[src/rtl/multicycle_control.sv]
// rtl/multicycle_control.sv - multicycle CPU control FSM; MC_CTRL_MUL_EN enables the MULW wait state
module multicycle_control #(
    parameter int XLEN    = 64,
    parameter int MUL_LAT = 4
) (
    input  logic            clk,
    input  logic            rst,
    input  logic [6:0]      opcode,
    input  logic [6:0]      funct7,
    input  logic            imem_rdy,
    input  logic            dmem_rdy,
    input  logic            br_taken,
    output logic            ifetch_req,
    output logic            IRWrite,
    output logic            RegWrite,
    output logic            MemRead,
    output logic            MemWrite,
    output logic [1:0]      ALUOp,
    output logic            ALUSrc,
    output logic            MemToReg,
    output logic            PCWrite,
    output logic            PCSrc,
    output logic            illegal,
    output logic [2:0]      state,
    output logic [XLEN-1:0] instret
);

    typedef enum logic [2:0] {
        S_FETCH  = 3'd0,
        S_DECODE = 3'd1,
        S_EXEC   = 3'd2,
        S_MEM    = 3'd3,
        S_WB     = 3'd4,
        S_TRAP   = 3'd5,
        S_MULW   = 3'd6
    } state_e;

    typedef enum logic [2:0] {
        C_NONE   = 3'd0,
        C_R      = 3'd1,
        C_I      = 3'd2,
        C_LOAD   = 3'd3,
        C_STORE  = 3'd4,
        C_BRANCH = 3'd5,
        C_MUL    = 3'd6
    } class_e;

    localparam logic [6:0] OP_R      = 7'b0110011;
    localparam logic [6:0] OP_I      = 7'b0010011;
    localparam logic [6:0] OP_LOAD   = 7'b0000011;
    localparam logic [6:0] OP_STORE  = 7'b0100011;
    localparam logic [6:0] OP_BRANCH = 7'b1100011;
    localparam logic [6:0] F7_MUL    = 7'b0000001;

    state_e          state_q, state_d;
    class_e          class_q, class_d;
    logic [3:0]      cnt_q, cnt_d;
    logic            illegal_q, illegal_d;
    logic [XLEN-1:0] instret_q;
    logic            retire;

    // Map an opcode to an instruction class; C_NONE means the instruction traps.
    function automatic class_e classify(input logic [6:0] op, input logic [6:0] f7);
        class_e c;
        case (op)
            OP_R: begin
                if (f7 == F7_MUL) begin
`ifdef MC_CTRL_MUL_EN
                    c = C_MUL;
`else
                    c = C_NONE;
`endif
                end else begin
                    c = C_R;
                end
            end
            OP_I:      c = C_I;
            OP_LOAD:   c = C_LOAD;
            OP_STORE:  c = C_STORE;
            OP_BRANCH: c = C_BRANCH;
            default:   c = C_NONE;
        endcase
        return c;
    endfunction

    // State, class, multiply wait counter and sticky illegal flag.
    always_ff @(posedge clk or posedge rst) begin
        if (rst) begin
            state_q   <= S_FETCH;
            class_q   <= C_NONE;
            cnt_q     <= 4'd0;
            illegal_q <= 1'b0;
        end else begin
            state_q   <= state_d;
            class_q   <= class_d;
            cnt_q     <= cnt_d;
            illegal_q <= illegal_d;
        end
    end

    // Retired-instruction counter; wraps naturally at 2^XLEN.
    always_ff @(posedge clk or posedge rst) begin
        if (rst) begin
            instret_q <= '0;
        end else if (retire) begin
            instret_q <= instret_q + XLEN'(1);
        end
    end

    // Next-state and control outputs; outputs depend on state/class plus the handshake inputs only.
    always_comb begin
        state_d    = state_q;
        class_d    = class_q;
        cnt_d      = cnt_q;
        illegal_d  = illegal_q;
        retire     = 1'b0;
        ifetch_req = 1'b0;
        IRWrite    = 1'b0;
        RegWrite   = 1'b0;
        MemRead    = 1'b0;
        MemWrite   = 1'b0;
        ALUOp      = 2'b00;
        ALUSrc     = 1'b0;
        MemToReg   = 1'b0;
        PCWrite    = 1'b0;
        PCSrc      = 1'b0;

        case (state_q)
            S_FETCH: begin
                ifetch_req = 1'b1;
                if (imem_rdy) begin
                    IRWrite = 1'b1;
                    state_d = S_DECODE;
                end
            end
            S_DECODE: begin
                class_d = classify(opcode, funct7);
                state_d = (class_d == C_NONE) ? S_TRAP : S_EXEC;
            end
            S_EXEC: begin
                case (class_q)
                    C_R: begin
                        ALUOp   = 2'b10;
                        state_d = S_WB;
                    end
                    C_I: begin
                        ALUOp   = 2'b10;
                        ALUSrc  = 1'b1;
                        state_d = S_WB;
                    end
                    C_MUL: begin
                        ALUOp   = 2'b10;
                        cnt_d   = 4'(MUL_LAT);
                        state_d = S_MULW;
                    end
                    C_LOAD, C_STORE: begin
                        ALUSrc  = 1'b1;
                        state_d = S_MEM;
                    end
                    C_BRANCH: begin
                        ALUOp   = 2'b01;
                        PCWrite = 1'b1;
                        PCSrc   = br_taken;
                        retire  = 1'b1;
                        state_d = S_FETCH;
                    end
                    default: state_d = S_TRAP;
                endcase
            end
            S_MEM: begin
                MemRead  = (class_q == C_LOAD);
                MemWrite = (class_q == C_STORE);
                if (class_q != C_LOAD && class_q != C_STORE) begin
                    state_d = S_TRAP;
                end else if (dmem_rdy) begin
                    if (class_q == C_LOAD) begin
                        state_d = S_WB;
                    end else begin
                        PCWrite = 1'b1;
                        retire  = 1'b1;
                        state_d = S_FETCH;
                    end
                end
            end
            S_WB: begin
                RegWrite = 1'b1;
                MemToReg = (class_q == C_LOAD);
                PCWrite  = 1'b1;
                retire   = 1'b1;
                state_d  = S_FETCH;
            end
            S_MULW: begin
                ALUOp = 2'b10;
                if (cnt_q <= 4'd1) begin
                    state_d = S_WB;
                end else begin
                    cnt_d = cnt_q - 4'd1;
                end
            end
            S_TRAP: begin
                state_d = S_TRAP;
            end
            default: begin
                state_d = S_TRAP;
            end
        endcase

        if (state_d == S_TRAP) begin
            illegal_d = 1'b1;
        end

        // Reset holds every strobe low and aborts the in-flight instruction.
        if (rst) begin
            retire     = 1'b0;
            ifetch_req = 1'b0;
            IRWrite    = 1'b0;
            RegWrite   = 1'b0;
            MemRead    = 1'b0;
            MemWrite   = 1'b0;
            ALUOp      = 2'b00;
            ALUSrc     = 1'b0;
            MemToReg   = 1'b0;
            PCWrite    = 1'b0;
            PCSrc      = 1'b0;
        end
    end

    assign illegal = illegal_q;
    assign state   = state_q;
    assign instret = instret_q;

endmodule

[config.mk]
export PLATFORM = ihp-sg13g2
export DESIGN_NAME = multicycle_control
export DESIGN_NICKNAME = d
export VERILOG_FILES = /design/src/rtl/multicycle_control.sv
export SDC_FILE = /design/constraint.sdc
export NUM_CORES = 1
export LEC_CHECK = 0
export ABC_AREA = 1
export BUFFER_PORTS_ARGS = -buffer_cell sg13g2_buf_4
export CAP_MARGIN = 20
export CORE_UTILIZATION = 49
export DETAILED_ROUTE_END_ITERATION = 12
export PLACE_DENSITY = 0.78
export SLEW_MARGIN = 20
export SYNTH_ARGS = -nofsm -noshare
export SYNTH_HDL_FRONTEND = slang
export SYNTH_SLANG_ARGS = --single-unit
[constraint.sdc]
create_clock -name clk -period 2.9 [get_ports clk]
set_input_delay 0.58 -clock clk [delete_from_list [all_inputs] [get_ports clk]]
set_output_delay 0.58 -clock clk [all_outputs]
set_load 0.01 [all_outputs]
[ihp-sg13g2_excerpts/config.mk]
# Excerpt of ihp-sg13g2/config.mk
# The design's config.mk overrides what is set with ?=.
export DONT_USE_CELLS += \
sg13g2_lgcp_1 \
sg13g2_sighold \
sg13g2_slgcp_1 \
sg13g2_dfrbp_2
export IO_PLACER_V ?= Metal2
export IO_PLACER_H ?= Metal3
export MIN_ROUTING_LAYER    ?= Metal2
export MAX_ROUTING_LAYER    ?= Metal5
[ihp-sg13g2_excerpts/tech.lef]
# Excerpt of ihp-sg13g2/lef/sg13g2_tech.lef
LAYER Metal1
  TYPE ROUTING ;
  DIRECTION HORIZONTAL ;
  PITCH 0.42 ;
  WIDTH 0.16 ;
END Metal1
LAYER Metal2
  TYPE ROUTING ;
  DIRECTION VERTICAL ;
  PITCH 0.48 ;
  WIDTH 0.20 ;
END Metal2
LAYER Metal3
  TYPE ROUTING ;
  DIRECTION HORIZONTAL ;
  PITCH 0.42 ;
  WIDTH 0.20 ;
END Metal3
LAYER Metal4
  TYPE ROUTING ;
  DIRECTION VERTICAL ;
  PITCH 0.48 ;
  WIDTH 0.20 ;
END Metal4
LAYER Metal5
  TYPE ROUTING ;
  DIRECTION HORIZONTAL ;
  PITCH 0.42 ;
  WIDTH 0.20 ;
END Metal5
# Excerpt of ihp-sg13g2/lef/sg13g2_stdcell.lef
SITE CoreSite
  CLASS CORE ;
  SIZE 0.48 BY 3.78 ;
END CoreSite
[ihp-sg13g2_excerpts/setRC.tcl]
# Excerpt of ihp-sg13g2/setRC.tcl
# kohm/um and pF/um, for estimates until the routed wires are extracted.
set_layer_rc -layer Metal2 -resistance 2.53519E-03 -capacitance 1.69121E-04
set_layer_rc -layer Metal3 -resistance 1.54329E-03 -capacitance 1.82832E-04
set_layer_rc -layer Metal4 -resistance 6.31424E-04 -capacitance 1.66454E-04
set_layer_rc -layer Metal5 -resistance 6.84051E-04 -capacitance 8.57431E-05
set_wire_rc -signal -resistance 2.07259E-03 -capacitance 1.73072E-04
set_wire_rc -clock -resistance 2.48603E-03 -capacitance 1.44812E-04
[ihp-sg13g2_excerpts/cells.lib]
/* Excerpt of the cell library that the flow read, with its values unchanged. Cells: for some kinds
   of gate, the type with the most instances after synthesis of the first run. Some cells of the
   worst setup path after synthesis of the first run are included. Delay tables are given for some
   arcs of that path, cut to the rows and columns near its slews and loads. The other tables are
   samples, cut to their first index points. Other cells, attributes and tables are omitted. */
/* ihp-sg13g2/lib/sg13g2_stdcell_typ_1p20V_25C.lib */
library (sg13g2_stdcell_typ_1p20V_25C) {
  delay_model : table_lookup;
  capacitive_load_unit (1,pf);
  leakage_power_unit : "1pW";
  time_unit : "1ns";
  voltage_unit : "1V";
  nom_temperature : 25;
  nom_voltage : 1.2;
  operating_conditions (sg13g2_stdcell_typ_1p20V_25C) {
    process : 1;
    temperature : 25;
    voltage : 1.2;
  }
  power_lut_template (POWER_7x7ds1) {
    variable_1 : input_transition_time;
    variable_2 : total_output_net_capacitance;
  }
  lu_table_template (TIMING_DELAY_7x7ds1) {
    variable_1 : input_net_transition;
    variable_2 : total_output_net_capacitance;
  }
  power_lut_template (passive_POWER_7x1ds1) {
    variable_1 : input_transition_time;
  }
  cell (sg13g2_buf_8) {
    area : 23.5872;
    pin (X) {
      direction : "output";
      function : "A";
      max_capacitance : 2.4;
      timing () {
        related_pin : "A";
        timing_sense : positive_unate;
        timing_type : combinational;
        cell_rise (TIMING_DELAY_7x7ds1) {
          index_1 ("0.0186, 0.0966");
          index_2 ("0.001, 0.1872");
          values ( \
            "0.0558704, 0.128711", \
            "0.0936785, 0.167695" \
          );
        }
      }
    }
    pin (A) {
      direction : "input";
      capacitance : 0.00856578;
      rise_capacitance : 0.00870885;
      fall_capacitance : 0.00842272;
    }
  }
  cell (sg13g2_dfrbpq_1) {
    area : 48.9888;
    cell_leakage_power : 510.516;
    pin (Q) {
      direction : "output";
      function : "IQ";
      max_capacitance : 0.3;
    }
    pin (CLK) {
      direction : "input";
      capacitance : 0.00276968;
      rise_capacitance : 0.00296935;
      fall_capacitance : 0.00253673;
      internal_power () {
        rise_power (passive_POWER_7x1ds1) {
          index_1 ("0.0186, 0.0966");
          values ( \
            "0.0110468, 0.0106605" \
          );
        }
      }
    }
    pin (D) {
      direction : "input";
      capacitance : 0.00141962;
      rise_capacitance : 0.00140953;
      fall_capacitance : 0.00142972;
    }
    pin (RESET_B) {
      direction : "input";
      capacitance : 0.00508666;
      rise_capacitance : 0.00509659;
      fall_capacitance : 0.00507838;
    }
    ff (IQ,IQN) {
      clear : "RESET_B'";
      clocked_on : "CLK";
      next_state : "D";
    }
  }
  cell (sg13g2_inv_1) {
    area : 5.4432;
    cell_leakage_power : 63.0032;
    pin (Y) {
      direction : "output";
      function : "!(A)";
      max_capacitance : 0.3;
      timing () {
        related_pin : "A";
        timing_sense : negative_unate;
        timing_type : combinational;
        cell_rise (TIMING_DELAY_7x7ds1) {
          index_1 ("0.0186, 0.0966, 0.174");
          index_2 ("0.18, 0.3");
          values ( \
            "0.518173, 0.849492", \
            "0.563548, 0.894211", \
            "0.604919, 0.93662" \
          );
        }
      }
    }
    pin (A) {
      direction : "input";
      capacitance : 0.00286745;
      rise_capacitance : 0.0029192;
      fall_capacitance : 0.00281571;
    }
  }
  cell (sg13g2_nand2_1) {
    area : 7.2576;
    cell_leakage_power : 81.2456;
    pin (Y) {
      direction : "output";
      function : "!(A*B)";
      max_capacitance : 0.3;
      timing () {
        related_pin : "A";
        timing_sense : negative_unate;
        timing_type : combinational;
        cell_rise (TIMING_DELAY_7x7ds1) {
          index_1 ("0.0186, 0.0966, 0.174");
          index_2 ("0.001, 0.0234");
          values ( \
            "0.022718, 0.0868603", \
            "0.0437056, 0.129513", \
            "0.0541793, 0.163308" \
          );
        }
      }
    }
    pin (A) {
      direction : "input";
      capacitance : 0.00288593;
      rise_capacitance : 0.00292764;
      fall_capacitance : 0.00284422;
    }
    pin (B) {
      direction : "input";
      capacitance : 0.00297812;
      rise_capacitance : 0.00309603;
      fall_capacitance : 0.0028602;
    }
  }
  cell (sg13g2_nand2_2) {
    area : 10.8864;
    pin (Y) {
      direction : "output";
      function : "!(A*B)";
      max_capacitance : 0.6;
      timing () {
        related_pin : "A";
        timing_sense : negative_unate;
        timing_type : combinational;
        cell_rise (TIMING_DELAY_7x7ds1) {
          index_1 ("0.0186, 0.0966");
          index_2 ("0.001, 0.0468");
          values ( \
            "0.0204448, 0.0866931", \
            "0.0389719, 0.129352" \
          );
        }
      }
    }
    pin (A) {
      direction : "input";
      capacitance : 0.00559162;
      rise_capacitance : 0.00568422;
      fall_capacitance : 0.00549903;
    }
    pin (B) {
      direction : "input";
      capacitance : 0.00571313;
      rise_capacitance : 0.00595231;
      fall_capacitance : 0.00547395;
    }
  }
  cell (sg13g2_nor2_1) {
    area : 7.2576;
    cell_leakage_power : 82.9235;
    pin (Y) {
      direction : "output";
      function : "!(A+B)";
      max_capacitance : 0.3;
      timing () {
        related_pin : "B";
        timing_sense : negative_unate;
        timing_type : combinational;
        cell_fall (TIMING_DELAY_7x7ds1) {
          index_1 ("0.0186, 0.0966, 0.174");
          index_2 ("0.001, 0.0234, 0.039");
          values ( \
            "0.0219387, 0.0737406, 0.108211", \
            "0.0431965, 0.119781, 0.157191", \
            "0.0545436, 0.154157, 0.198188" \
          );
        }
      }
    }
    pin (A) {
      direction : "input";
      capacitance : 0.00304068;
      rise_capacitance : 0.00301218;
      fall_capacitance : 0.00306918;
    }
    pin (B) {
      direction : "input";
      capacitance : 0.00291906;
      rise_capacitance : 0.00299277;
      fall_capacitance : 0.00284534;
    }
  }
  cell (sg13g2_xnor2_1) {
    area : 14.5152;
    cell_leakage_power : 194.767;
    pin (Y) {
      direction : "output";
      function : "!(A^B)";
      max_capacitance : 0.3;
      internal_power () {
        related_pin : "B";
        rise_power (POWER_7x7ds1) {
          index_1 ("0.0186, 0.0966");
          index_2 ("0.001, 0.0234");
          values ( \
            "0.00795466, 0.0079216", \
            "0.00761747, 0.00777512" \
          );
        }
      }
    }
    pin (A) {
      direction : "input";
      capacitance : 0.00562179;
      rise_capacitance : 0.00565498;
      fall_capacitance : 0.0055886;
    }
    pin (B) {
      direction : "input";
      capacitance : 0.00508831;
      rise_capacitance : 0.00510961;
      fall_capacitance : 0.00506701;
    }
  }
}
The excerpt's cells in the synthesized netlist of the first run

Instances and area:

| library cell                  | number | total area (µm²) |
|---|---|---|
| dfrbpq_1                      | 75     | 3674.2 |
| inv_1                         | 48     | 261.3 |
| nand2_1                       | 47     | 341.1 |
| nor2_1                        | 36     | 261.3 |
| xnor2_1                       | 28     | 406.4 |
| nand2_2                       | 5      | 54.4 |
| buf_8                         | 1      | 23.6 |
| types not in the excerpt (20) | 160    | 1687.4 |
| total                         | 400    | 6709.7 |

Slew, load and delay along the worst setup path after synthesis of the first run

OpenSTA, ideal clock, no wires.

Kind: input to register
Input arrival: 0.5800 ns

Arc by arc:

| library cell | pins   | edge in and out | input transition (ns) | output load (pF) | cell delay (ns) |
|---|---|---|---|---|---|
| inv_1        | A -> Y | fall -> rise    | 0.0000                | 0.3880           | 1.0821 |
| nand3_1      | C -> Y | rise -> fall    | 1.5654                | 0.0111           | 0.3493 |
| nor2_2       | B -> Y | fall -> rise    | 0.2733                | 0.0155           | 0.1480 |
| nor2_1       | B -> Y | rise -> fall    | 0.1247                | 0.0055           | 0.0644 |
| nand2_2      | A -> Y | fall -> rise    | 0.0653                | 0.0206           | 0.0660 |
| buf_8        | A -> X | rise -> rise    | 0.0645                | 0.0392           | 0.0932 |
| nand3_1      | A -> Y | rise -> fall    | 0.0347                | 0.0091           | 0.0996 |
| nor4_1       | A -> Y | fall -> rise    | 0.1039                | 0.0081           | 0.2278 |
| nand4_1      | A -> Y | rise -> fall    | 0.2126                | 0.0028           | 0.1255 |
| nand2_1      | A -> Y | fall -> rise    | 0.0999                | 0.0014           | 0.0457 |

Data arrival time: 2.8816 ns
Required time: 2.7799 ns
Slack: -0.1017 ns

==> results by group, run 1 <==
Cells and area
  – Diode count: 0
  – Cell area after layout: between 8000 and 9000 sq um
  – Fillers: ~660
  – Share of layout cells above drive strength 1: approximately 27%
  – Area Growth Syn to Fin: 28.1%
  – Area of the multi-input gates: 2710 sq um
  – Final #Nets: 546
  – Register Area: roughly 3700 sq um

Setup path
  – Reg-to-reg critical path startpoint: state[1]
  – WP data arrival: between 1.5 and 2 ns
  – R2R Path End: instret[39]
  – CP required: 2.32 ns
  – R2r setup slk: between 0.8 and 0.9 ns
  – CP endpoint kind: output port
  – Worst-path fanout max: 8
  – Reg2Reg Depth: 10
  – Setup crit start kind: flip-flop
  – Worst setup path class: flip-flop to output port

Timing
  – Final Hold Fails: 0
  – Skew final: approximately 0.0065 ns
  – Setup Total Neg Slack: 0 ns
  – RSZ-0062 raised after global routing: false
  – Max-fanout violation count: 1
  – Final Setup Violations: 0
  – Final Cycle Share: around 72%
  – Final min period: roughly 2.1 ns
  – Relative slew margins: about four fifths
  – Least-Margin Pin Slew: approximately 0.49 ns
  – Max-slew violation count: 0
  – Max Clock Freq: 0.476 GHz

Place
  – IO Port Bufs: between 90 and 100
  – Global placer's final weighted congestion: approximately 0.57
  – HPWL after detailed placement: 9940 microns
  – DP Area: just over 8000 sq um

Power and ir drop
  – Power Density: 245 nW/um^2
  – Internal Power: between 1.5 and 2 mW
  – Psw: about 300 uW
  – Sequential share of power: between 60% and 70%
  – Sw Share: 13.9%
  – P_leak: around 350 nW
  – Comb pwr share: between 1.5 and 2%
  – Clk pwr share: roughly a third
  – Peak supply drop: 9.71 mV

Detailed routing
  – DR vias/cell: about 5.8
  – Pre-antenna DRT Iters: 4
  – DRT iter0 DRCs: 168
  – Vias: 3,061
  – Final wirelength: around 12,000 microns
  – Post-DRT Antenna Nets: 0
  – WL/cell: approximately 23 microns
  – Drc violations: 0

Die
  – # IOs: between 90 and 100
  – Starting Density: 50.7%
  – Core Area: around 13,000 sq um
  – Die area: between 20,000 and 25,000 sq um
  – N_taps: 0
  – Die width: between 150 and 200 microns
  – Rows: 30
  – Die height: 152 microns

Clocking
  – CTS tree: built
  – Hold_buf cts: 0
  – Clock Sinks: 75
  – Post-CTS setup buffers: 0
  – Root buf cell: buf_4
  – Clock-pin slew on the worst setup and hold paths: around 0.03 ns
  – CTS Buf Count: 17
  – CTS resizes: 0
  – Skew-Pair Late Insertion Delay: between 0.3 and 0.4 ns
  – Deepest clock path buffer count: 2
  – H-Tree Level Count: 4

Synth
  – YS warnings: 1
  – Syn Nets: 419
  – Post-synthesis mux area share: 0%
  – Sequential area share after synthesis: between 50% and 60%
  – Synth cell types: 27
  – Cell Area, Synth: around 6700 sq um
  – Largest family of logic cells by synthesized area: simple AND/OR/NAND/NOR gates
  – Simple-gate portion of the synthesized area: between 20% and 30%
  – Compound-Gate Fraction of Synth Area: between 4 and 5%
  – Syn Inst Count: 400
  – Avg Cell Area, Syn: 16.8 sq um
  – #FFs+latches synth: 75
  – XOR/XNOR Fraction of Synth Area: around a tenth

Hold path
  – WHS Endpoint: cnt_q[3]
  – Min-Delay Path Class: flip-flop to flip-flop
  – Hold path depth: 2
  – Critical hold path startpoint: cnt_q[3]

Status
  – Failing checks: fanout limit
  – Outcome: finished with violations

Global route
  – First-pass GRT wire length: just over 20,000 microns
  – Initial antenna violation count: 0
  – GRT overflow: 0
  – GR Util All Layers: about 7.6%
  – Vias in the first global route: around 3,200
  – Largest net degree at the start of global routing: 17

Flow run
  – Max-Cap Viols: 0
stage by stage:
stage | worst slack [ns] | total power, mW | hold WS (ns) | util (%) | cells
5_1_grt | 0.633 | 2.17 | 0.299 | 65.0 | 530
4_1_cts | 0.768 | 2.12 | 0.282 | 65.0 | 530
6_report | 0.799 | 2.11 | 0.279 | 65.0 | 530
3_5_place_dp | 0.592 | 1.43 | 0.273 | 61.8 | 508
3_3_place_gp | 0.711 | 1.43 | 0.267 | 61.8 | 508
2_1_floorplan | 0.536 | 1.41 | 0.255 | - | 400
cell usage after synthesis (all sizes together):
| cell | number | area (sq um) |
|---|---|---|
| nor4 | 7 | 98.0 |
| and3 | 1 | 12.7 |
| nand2 | 52 | 396 |
| buf | 2 | 38.1 |
| xor2 | 17 | 247 |
| a21o | 2 | 25.4 |
| nor3 | 27 | 281 |
| nand3b | 3 | 38.1 |
| nor2b | 10 | 90.7 |
| nand3 | 21 | 191 |
| nand2b | 12 | 114 |
| inv | 51 | 287 |
| xnor2 | 28 | 406 |
| nand4 | 12 | 131 |
| nor2 | 47 | 381 |
| dfrbpq | 75 | 3670 |
| o21ai | 11 | 99.8 |
| and2 | 3 | 27.2 |
| a21oi | 19 | 172 |
worst max-delay path, stage by stage (launching register included):
cell and delay [ns]:
dfrbpq_1 0.28, inv_2 0.06, nor2_2 0.09, nand3_1 0.15, nor2_2 0.11, nor2_1 0.06, nand2_2 0.10, buf_1 0.20
buf_4 0.15
worst max path at each step:
| stage | startpoint | to | slack (ns) | cells after the start |
|---|---|---|---|---|
| finish | state[1] | PCWrite | 0.80 | 8 |
| floorplan | rst | instret[58] | 0.54 | 10 |
| detailed placement | rst | instret[38] | 0.59 | 10 |
| CTS | state[1] | PCWrite | 0.77 | 8 |
| global placement | rst | instret[39] | 0.71 | 10 |
| global route | state[1] | PCWrite | 0.63 | 8 |
metal layers:
layer   share of wire (%)  GRT usage, %  routed length (microns)
Metal3                 47          12.8                     5860
Metal2                 51          18.4                     6330
Metal4                1.7             0                      213
Metal5                  0             0                        0
layout make-up:
type / instances / share of cell area (%)
multi-input combinational: 272 / 31.5
sequential: 75 / 42.7
inverter: 51 / 3.36
clock inverter: 5 / 0.317
clock buffer: 17 / 4.56
timing repair buffer: 110 / 17.5
kinds of logic (layout without fill, tap and decap cells):
logic type / count (synthesis) / after routing
AO/OA/AOI/OAI: 32 / 32
XOR/XNOR: 45 / 45
flip-flops: 75 / 75
AND/OR/NAND/NOR: 195 / 195
buffers and inverters: 53 / 183
cell usage in the layout (no fill, tap or decap), types with 13 or more instances in the layout:
cell type  netlist  final
a21oi_1         19     19
nand2_1         47     47
dfrbpq_1        75     75
buf_4            1     98
buf_8            1     16
nor3_1          22     22
inv_1           48     52
xor2_1          17     17
nor2_1          36     36
buf_1            0     13
xnor2_1         28     28
nand3_1         21     21
state kept, by name, indices dropped and copies added, names as in the netlist:
| register | count |
|---|---|
| class_q | 3 |
| instret | 64 |
| illegal | 1 |
| state | 3 |
| cnt_q | 4 |
power groups by stage:
stage / combinational, mW / sequential, mW / clock, mW
floorplan: 0.0130 / 1.39 / 0
global placement: 0.0373 / 1.39 / 0
detailed placement: 0.0383 / 1.39 / 0
CTS: 0.0384 / 1.38 / 0.707
global route: 0.0417 / 1.38 / 0.750
finish: 0.0378 / 1.38 / 0.691
No activity file was read; power rests on OpenSTA's default activity.
==> inputs of run 2 (changes only) <==
CORE_UTILIZATION = 54   (was 49)
PLACE_DENSITY = 0.82   (was 0.78)
clock period = 1.96 ns   (was 2.9 ns; I/O delays follow)
==> results by group, run 2 (synthesis results as in run 1) <==
Setup path
  – Worst-path fanout max: 6
  – CP bufs+invs: 2
  – CP most frequent cell: nand3_1
  – R2r setup slk: approximately 0.24 ns
  – WP data arrival: roughly 1.4 ns
  – Reg-to-reg critical path startpoint: state[0]
  – CP required: 1.57 ns
  – Worst setup path class: flip-flop to output port
  – R2R Path End: instret[48]
  – Critical Path Start: state[0]
  – Stages on worst setup path: 6
  – Setup crit start kind: flip-flop
  – Setup crit end: PCWrite
  – CP endpoint kind: output port
  – Slowest-stage cell, CP: dfrbpq_1
  – Reg2Reg Depth: 11
  – CP top delay family: simple AND/OR/NAND/NOR gates
  – Crit-path cells: nand3_1 -> nor2_1 -> nand3_1 -> nand2_2 -> buf_1 -> buf_4
  – Max stage delay on crit path: between 0.2 and 0.3 ns

Global route
  – GR Util All Layers: 8.33%
  – Vias in the first global route: 3,107
  – GRT overflow: 0
  – Largest net degree at the start of global routing: 17
  – First-pass GRT wire length: between 20,000 and 25,000 microns
  – Initial antenna violation count: 0

Detailed routing
  – Pre-antenna DRT Iters: 5
  – DRT iter0 DRCs: around 240
  – DR vias/cell: ~5.6
  – Post-DRT Antenna Nets: 0
  – Vias: between 2,000 and 3,000
  – DR WL Metal3: about 5500 microns
  – WL/cell: roughly 23 microns
  – Drc violations: 0
  – Metal4 WL post-DR: 194 microns
  – WL Metal2: 6510 microns
  – Final wirelength: roughly 12,000 microns

Cells and area
  – Final #Nets: roughly 550
  – Area Growth Syn to Fin: 28.6%
  – Share of layout cells above drive strength 1: 27.5%
  – Diode count: 0
  – Commonest non-fill, non-tap cells in the layout: 98 x buf_4, 74 x dfrbpq_1, 52 x inv_1
  – Cell area after layout: between 8000 and 9000 sq um
  – Commonest non-fill, non-tap cell in the layout: buf_4
  – Fillers: roughly 550
  – Area of the multi-input gates: 2730 sq um
  – Largest register FFs: 64
  – Final core area utilization: between 70% and 80%
  – Register Area: roughly 3700 sq um

Timing
  – Max Clock Freq: ~0.55 GHz
  – Final Hold Fails: 0
  – Max-slew violation count: 0
  – Final min period: 1.81 ns
  – Max-fanout violation count: 1
  – Skew final: 0.00318 ns
  – Worst Hold Slack: 0.273 ns
  – RSZ-0062 raised after global routing: false
  – Setup Total Neg Slack: 0 ns
  – Final Cycle Share: around 90%
  – Relative slew margins: between 80% and 90%
  – Least-Margin Pin Slew: 0.325 ns
  – Final Setup Violations: 0

Clocking
  – Clock Sinks: 75
  – Root buf cell: buf_4
  – Deepest clock path buffer count: 2
  – CTS Buf Count: 17
  – H-Tree Level Count: 4
  – Clock-pin slew on the worst setup and hold paths: about 0.030 ns
  – Skew-Pair Late Insertion Delay: approximately 0.33 ns
  – CTS tree: built
  – CTS resizes: 0
  – Post-CTS setup buffers: 0
  – Hold_buf cts: 0

Die
  – Rows: 29
  – # IOs: between 90 and 100
  – Die height: 146 microns
  – N_taps: 0
  – Starting Density: a little under three fifths
  – Die width: ~150 microns
  – Die area: ~21,000 sq um
  – Core Area: ~12,000 sq um

Power and ir drop
  – P_leak: 286 nW
  – Peak supply drop: a little over 3 mV
  – Total power: around 3.1 mW
  – Power Density: between 300 and 400 nW/um^2

Flow run
  – Max-Cap Viols: 0

Hold path
  – Min-Delay Path Class: flip-flop to flip-flop

Status
  – Failing checks: fanout limit
  – Outcome: finished with violations

Place
  – HPWL after detailed placement: approximately 9900 microns
  – DP Area: between 8000 and 9000 sq um
  – Global placer's final weighted congestion: approximately 0.57
  – IO Port Bufs: 97
## run 2: changes by cell type in the layout (fill, tap and decap cells not counted), sizes merged
| cell | before | now |
|---|---|---|
| buf | 127 | 128 |
## run 2: worst min path at each step
stage | slack, ns | startpoint | cells after the start | endpoint
2_1_floorplan | 0.26 | cnt_q[3] | 2 | cnt_q[3]
3_3_place_gp | 0.27 | cnt_q[3] | 2 | cnt_q[3]
3_5_place_dp | 0.27 | cnt_q[3] | 2 | cnt_q[3]
4_1_cts | 0.27 | opcode[6] | 3 | class_q[0]
5_1_grt | 0.27 | opcode[6] | 3 | class_q[0]
6_report | 0.27 | cnt_q[3] | 2 | cnt_q[3]
## run 2: tightest hold or removal path, cell delays in order, from the launching register on
cell and delay, ns:
dfrbpq_1 0.17, inv_1 0.03, nor3_1 0.03
## run 2: report_power, final
group	switching [mW]	internal [mW]
registers	0.00252	2.04
clock network	0.392	0.622
logic	0.0298	0.0256
## run 2: final cells by class
type                            count  area share (%)
Multi-Input combinational cell    272            31.6
Clock buffer                       17            4.54
Inverter                           51            3.39
Clock inverter                      5           0.316
Timing Repair Buffer              111            17.5
Sequential cell                    75            42.6
## run 2: metrics by stage
step / setup slack [ns] / std cells
after floorplan: 0.121 / 400
after global placement: 0.166 / 509
after detailed placement: 0.103 / 509
after CTS: 0.113 / 531
after global routing: 0.0114 / 531
final: 0.146 / 531
## run 2: per-layer routing
layer   share of wire [%]  global-route usage, %  vias up
Metal1                  -                      -     1618
Metal2                 53                   21.5     1324
Metal3                 45                   12.9       51
Metal4                1.6                      0        4
Metal5               0.27                      0        -
==> inputs of run 3 (changes only) <==
ABC_AREA = 0   (was 1)
RECOVER_POWER = 50   (was not set)
==> results by group, run 3 <==
Status
  – Outcome: finished with violations
  – Failing checks: fanout limit

Detailed routing
  – Pre-antenna DRT Iters: 4
  – Vias: 2,932
  – DR WL Metal3: around 5700 microns
  – WL Metal2: 6890 microns
  – Metal4 WL post-DR: approximately 140 microns
  – DR vias/cell: 5.85
  – Final wirelength: around 13,000 microns
  – DRT iter0 DRCs: between 200 and 250
  – WL/cell: between 20 and 30 microns
  – Drc violations: 0
  – Post-DRT Antenna Nets: 0

Synth
  – YS warnings: 1
  – Top post-synthesis cells by area: dfrbpq_1 54%, xnor2_1 8.8%, xor2_1 5.4%, nand2_1 3.5%, nand3_1 3.4%
  – Cell Area, Synth: slightly below 7000 sq um
  – Sequential area share after synthesis: a little over half
  – Avg Cell Area, Syn: roughly 19 sq um
  – Most used DFF post-synth: dfrbpq_1
  – Synth top cells by count: 75 x dfrbpq_1, 41 x xnor2_1, 33 x nand2_1
  – Count leader, synth: dfrbpq_1
  – Area leader, netlist: dfrbpq_1
  – #FFs+latches synth: 75
  – Synth cell types: 30
  – Syn Inst Count: between 300 and 400
  – Syn Nets: 379
  – Share of the synthesized area in the top cell type: a little over half

Power and ir drop
  – Peak supply drop: about 9.4 mV
  – Power Density: roughly 370 nW/um^2
  – P_leak: 280 nW
  – Sequential share of power: ~65%
  – Comb pwr share: under 10%
  – Sw Share: around 14%
  – Internal Power: about 2.7 mW
  – Psw: roughly 450 uW
  – Clk pwr share: a little under a third

Cells and area
  – Final core area utilization: between 70% and 80%
  – Fillers: around 560
  – Commonest non-fill, non-tap cell in the layout: dfrbpq_1
  – Final #Nets: roughly 520
  – Largest register FFs: 64
  – Commonest non-fill, non-tap cells in the layout: 75 x dfrbpq_1, 58 x buf_4, 41 x xnor2_1, 41 x buf_1, 33 x nand2_1
  – Diode count: 0
  – Area Growth Syn to Fin: 28.1%
  – Register Area: 3670 sq um
  – Area of the multi-input gates: between 2000 and 3000 sq um
  – Share of layout cells above drive strength 1: between 10% and 20%

Timing
  – Final min period: ~1.7 ns
  – Max Clock Freq: approximately 0.58 GHz
  – Least-Margin Pin Slew: 0.393 ns
  – Setup Total Neg Slack: 0 ns
  – Max-slew violation count: 0
  – Fin worst setup slack: about 0.23 ns
  – Relative slew margins: a little over four fifths
  – Final Hold Fails: 0
  – RSZ-0062 raised after global routing: false
  – Final Setup Violations: 0
  – Final Cycle Share: slightly below 90%
  – Max-fanout violation count: 1
  – Skew final: just over 0.004 ns

Global route
  – GRT overflow: 0
  – Vias in the first global route: a little over 3,000
  – Largest net degree at the start of global routing: 17
  – Initial antenna violation count: 0
  – GR Util All Layers: under 10%
  – First-pass GRT wire length: about 20,000 microns

Die
  – Rows: 29
  – # IOs: 98
  – Starting Density: a little under three fifths
  – Core Area: between 10,000 and 15,000 sq um
  – Die height: ~150 microns
  – Die width: roughly 150 microns
  – Die area: approximately 22,000 sq um
  – N_taps: 0

Setup path
  – Worst setup path class: flip-flop to flip-flop
  – CP endpoint kind: flip-flop
  – CP required: 2.16 ns
  – Setup crit start kind: flip-flop
  – WP data arrival: slightly below 2 ns
  – Worst-path fanout max: 6

Clocking
  – CTS resizes: 0
  – Root buf cell: buf_4
  – Clock Sinks: between 70 and 80
  – H-Tree Level Count: 4
  – Clock-pin slew on the worst setup and hold paths: ~0.030 ns
  – CTS Buf Count: 17
  – CTS tree: built
  – Deepest clock path buffer count: 2
  – Hold_buf cts: 0
  – Post-CTS setup buffers: 0
  – Skew-Pair Late Insertion Delay: 0.33 ns

Place
  – Global placer's final weighted congestion: between 0.5 and 0.6
  – IO Port Bufs: 97
  – HPWL after detailed placement: ~10,000 microns
  – Pre-CTS setup slack: ~0.17 ns

Flow run
  – Max-Cap Viols: 0

Hold path
  – Min-Delay Path Class: flip-flop to flip-flop
## run 3: critical path: stages (launching register included)
cell and delay [ns]:
dfrbpq_1 0.22, buf_1 0.13, nor3_2 0.11, nand4_1 0.16, and3_1 0.19, buf_1 0.14, nor4_2 0.31, nand3_1 0.19
xnor2_1 0.14
## run 3: cell families after synthesis
logic type	Yosys count	share of synthesized area, %
AND/OR/NAND/NOR	167	24.8
flip-flops	75	54.4
XOR/XNOR	66	14.2
buffers and inverters	28	3.01
AO/OA/AOI/OAI	24	3.63
## run 3: routing by layer
metal   up-vias  share of wire (%)  GRT usage [%]
Metal5        -                  0              0
Metal4        0                1.1         0.0644
Metal3       43                 45           13.1
Metal2     1320                 54           21.2
Metal1     1569                  -              -
## run 3: power groups by stage
stage	Combinational, mW	Clock, mW	Sequential, mW
floorplan	0.0414	0	2.08
global placement	0.0897	0	2.08
detailed placement	0.0930	0	2.08
CTS	0.0933	1.03	2.06
global route	0.0999	1.10	2.06
finish	0.0907	1.01	2.06
## run 3: per-stage QoR
step,std cells,power (mW),hold WS [ns],instance area (sq um)
after detailed placement,479,2.18,0.278,8290
after global routing,501,3.26,0.250,8650
after CTS,501,3.18,0.274,8710
after global placement,479,2.17,0.271,8290
final,501,3.16,0.276,8650
after floorplan,360,2.13,0.260,6750
## run 3: area by class of cell
type | instances | share of cell area [%]
inverter | 18 | 1.20
sequential | 75 | 42.5
multi-input combinational | 257 | 33.2
clock inverter | 5 | 0.315
clock buffer | 17 | 4.53
timing repair buffer | 129 | 18.2
## run 3: path summary, 6_finish.rpt
check | depth (start not counted) | start | slack (ns) | endpoint
min in group asynchronous | 2 | rst | 0.44 | class_q[2]
max | 8 | state[2] | 0.23 | instret[35]
max reg2reg | 8 | state[2] | 0.23 | instret[35]
max in group asynchronous | 4 | rst | 1.01 | instret[14]
min reg2reg | 1 | instret[63] | 0.28 | instret[63]
min | 1 | instret[63] | 0.28 | instret[63]
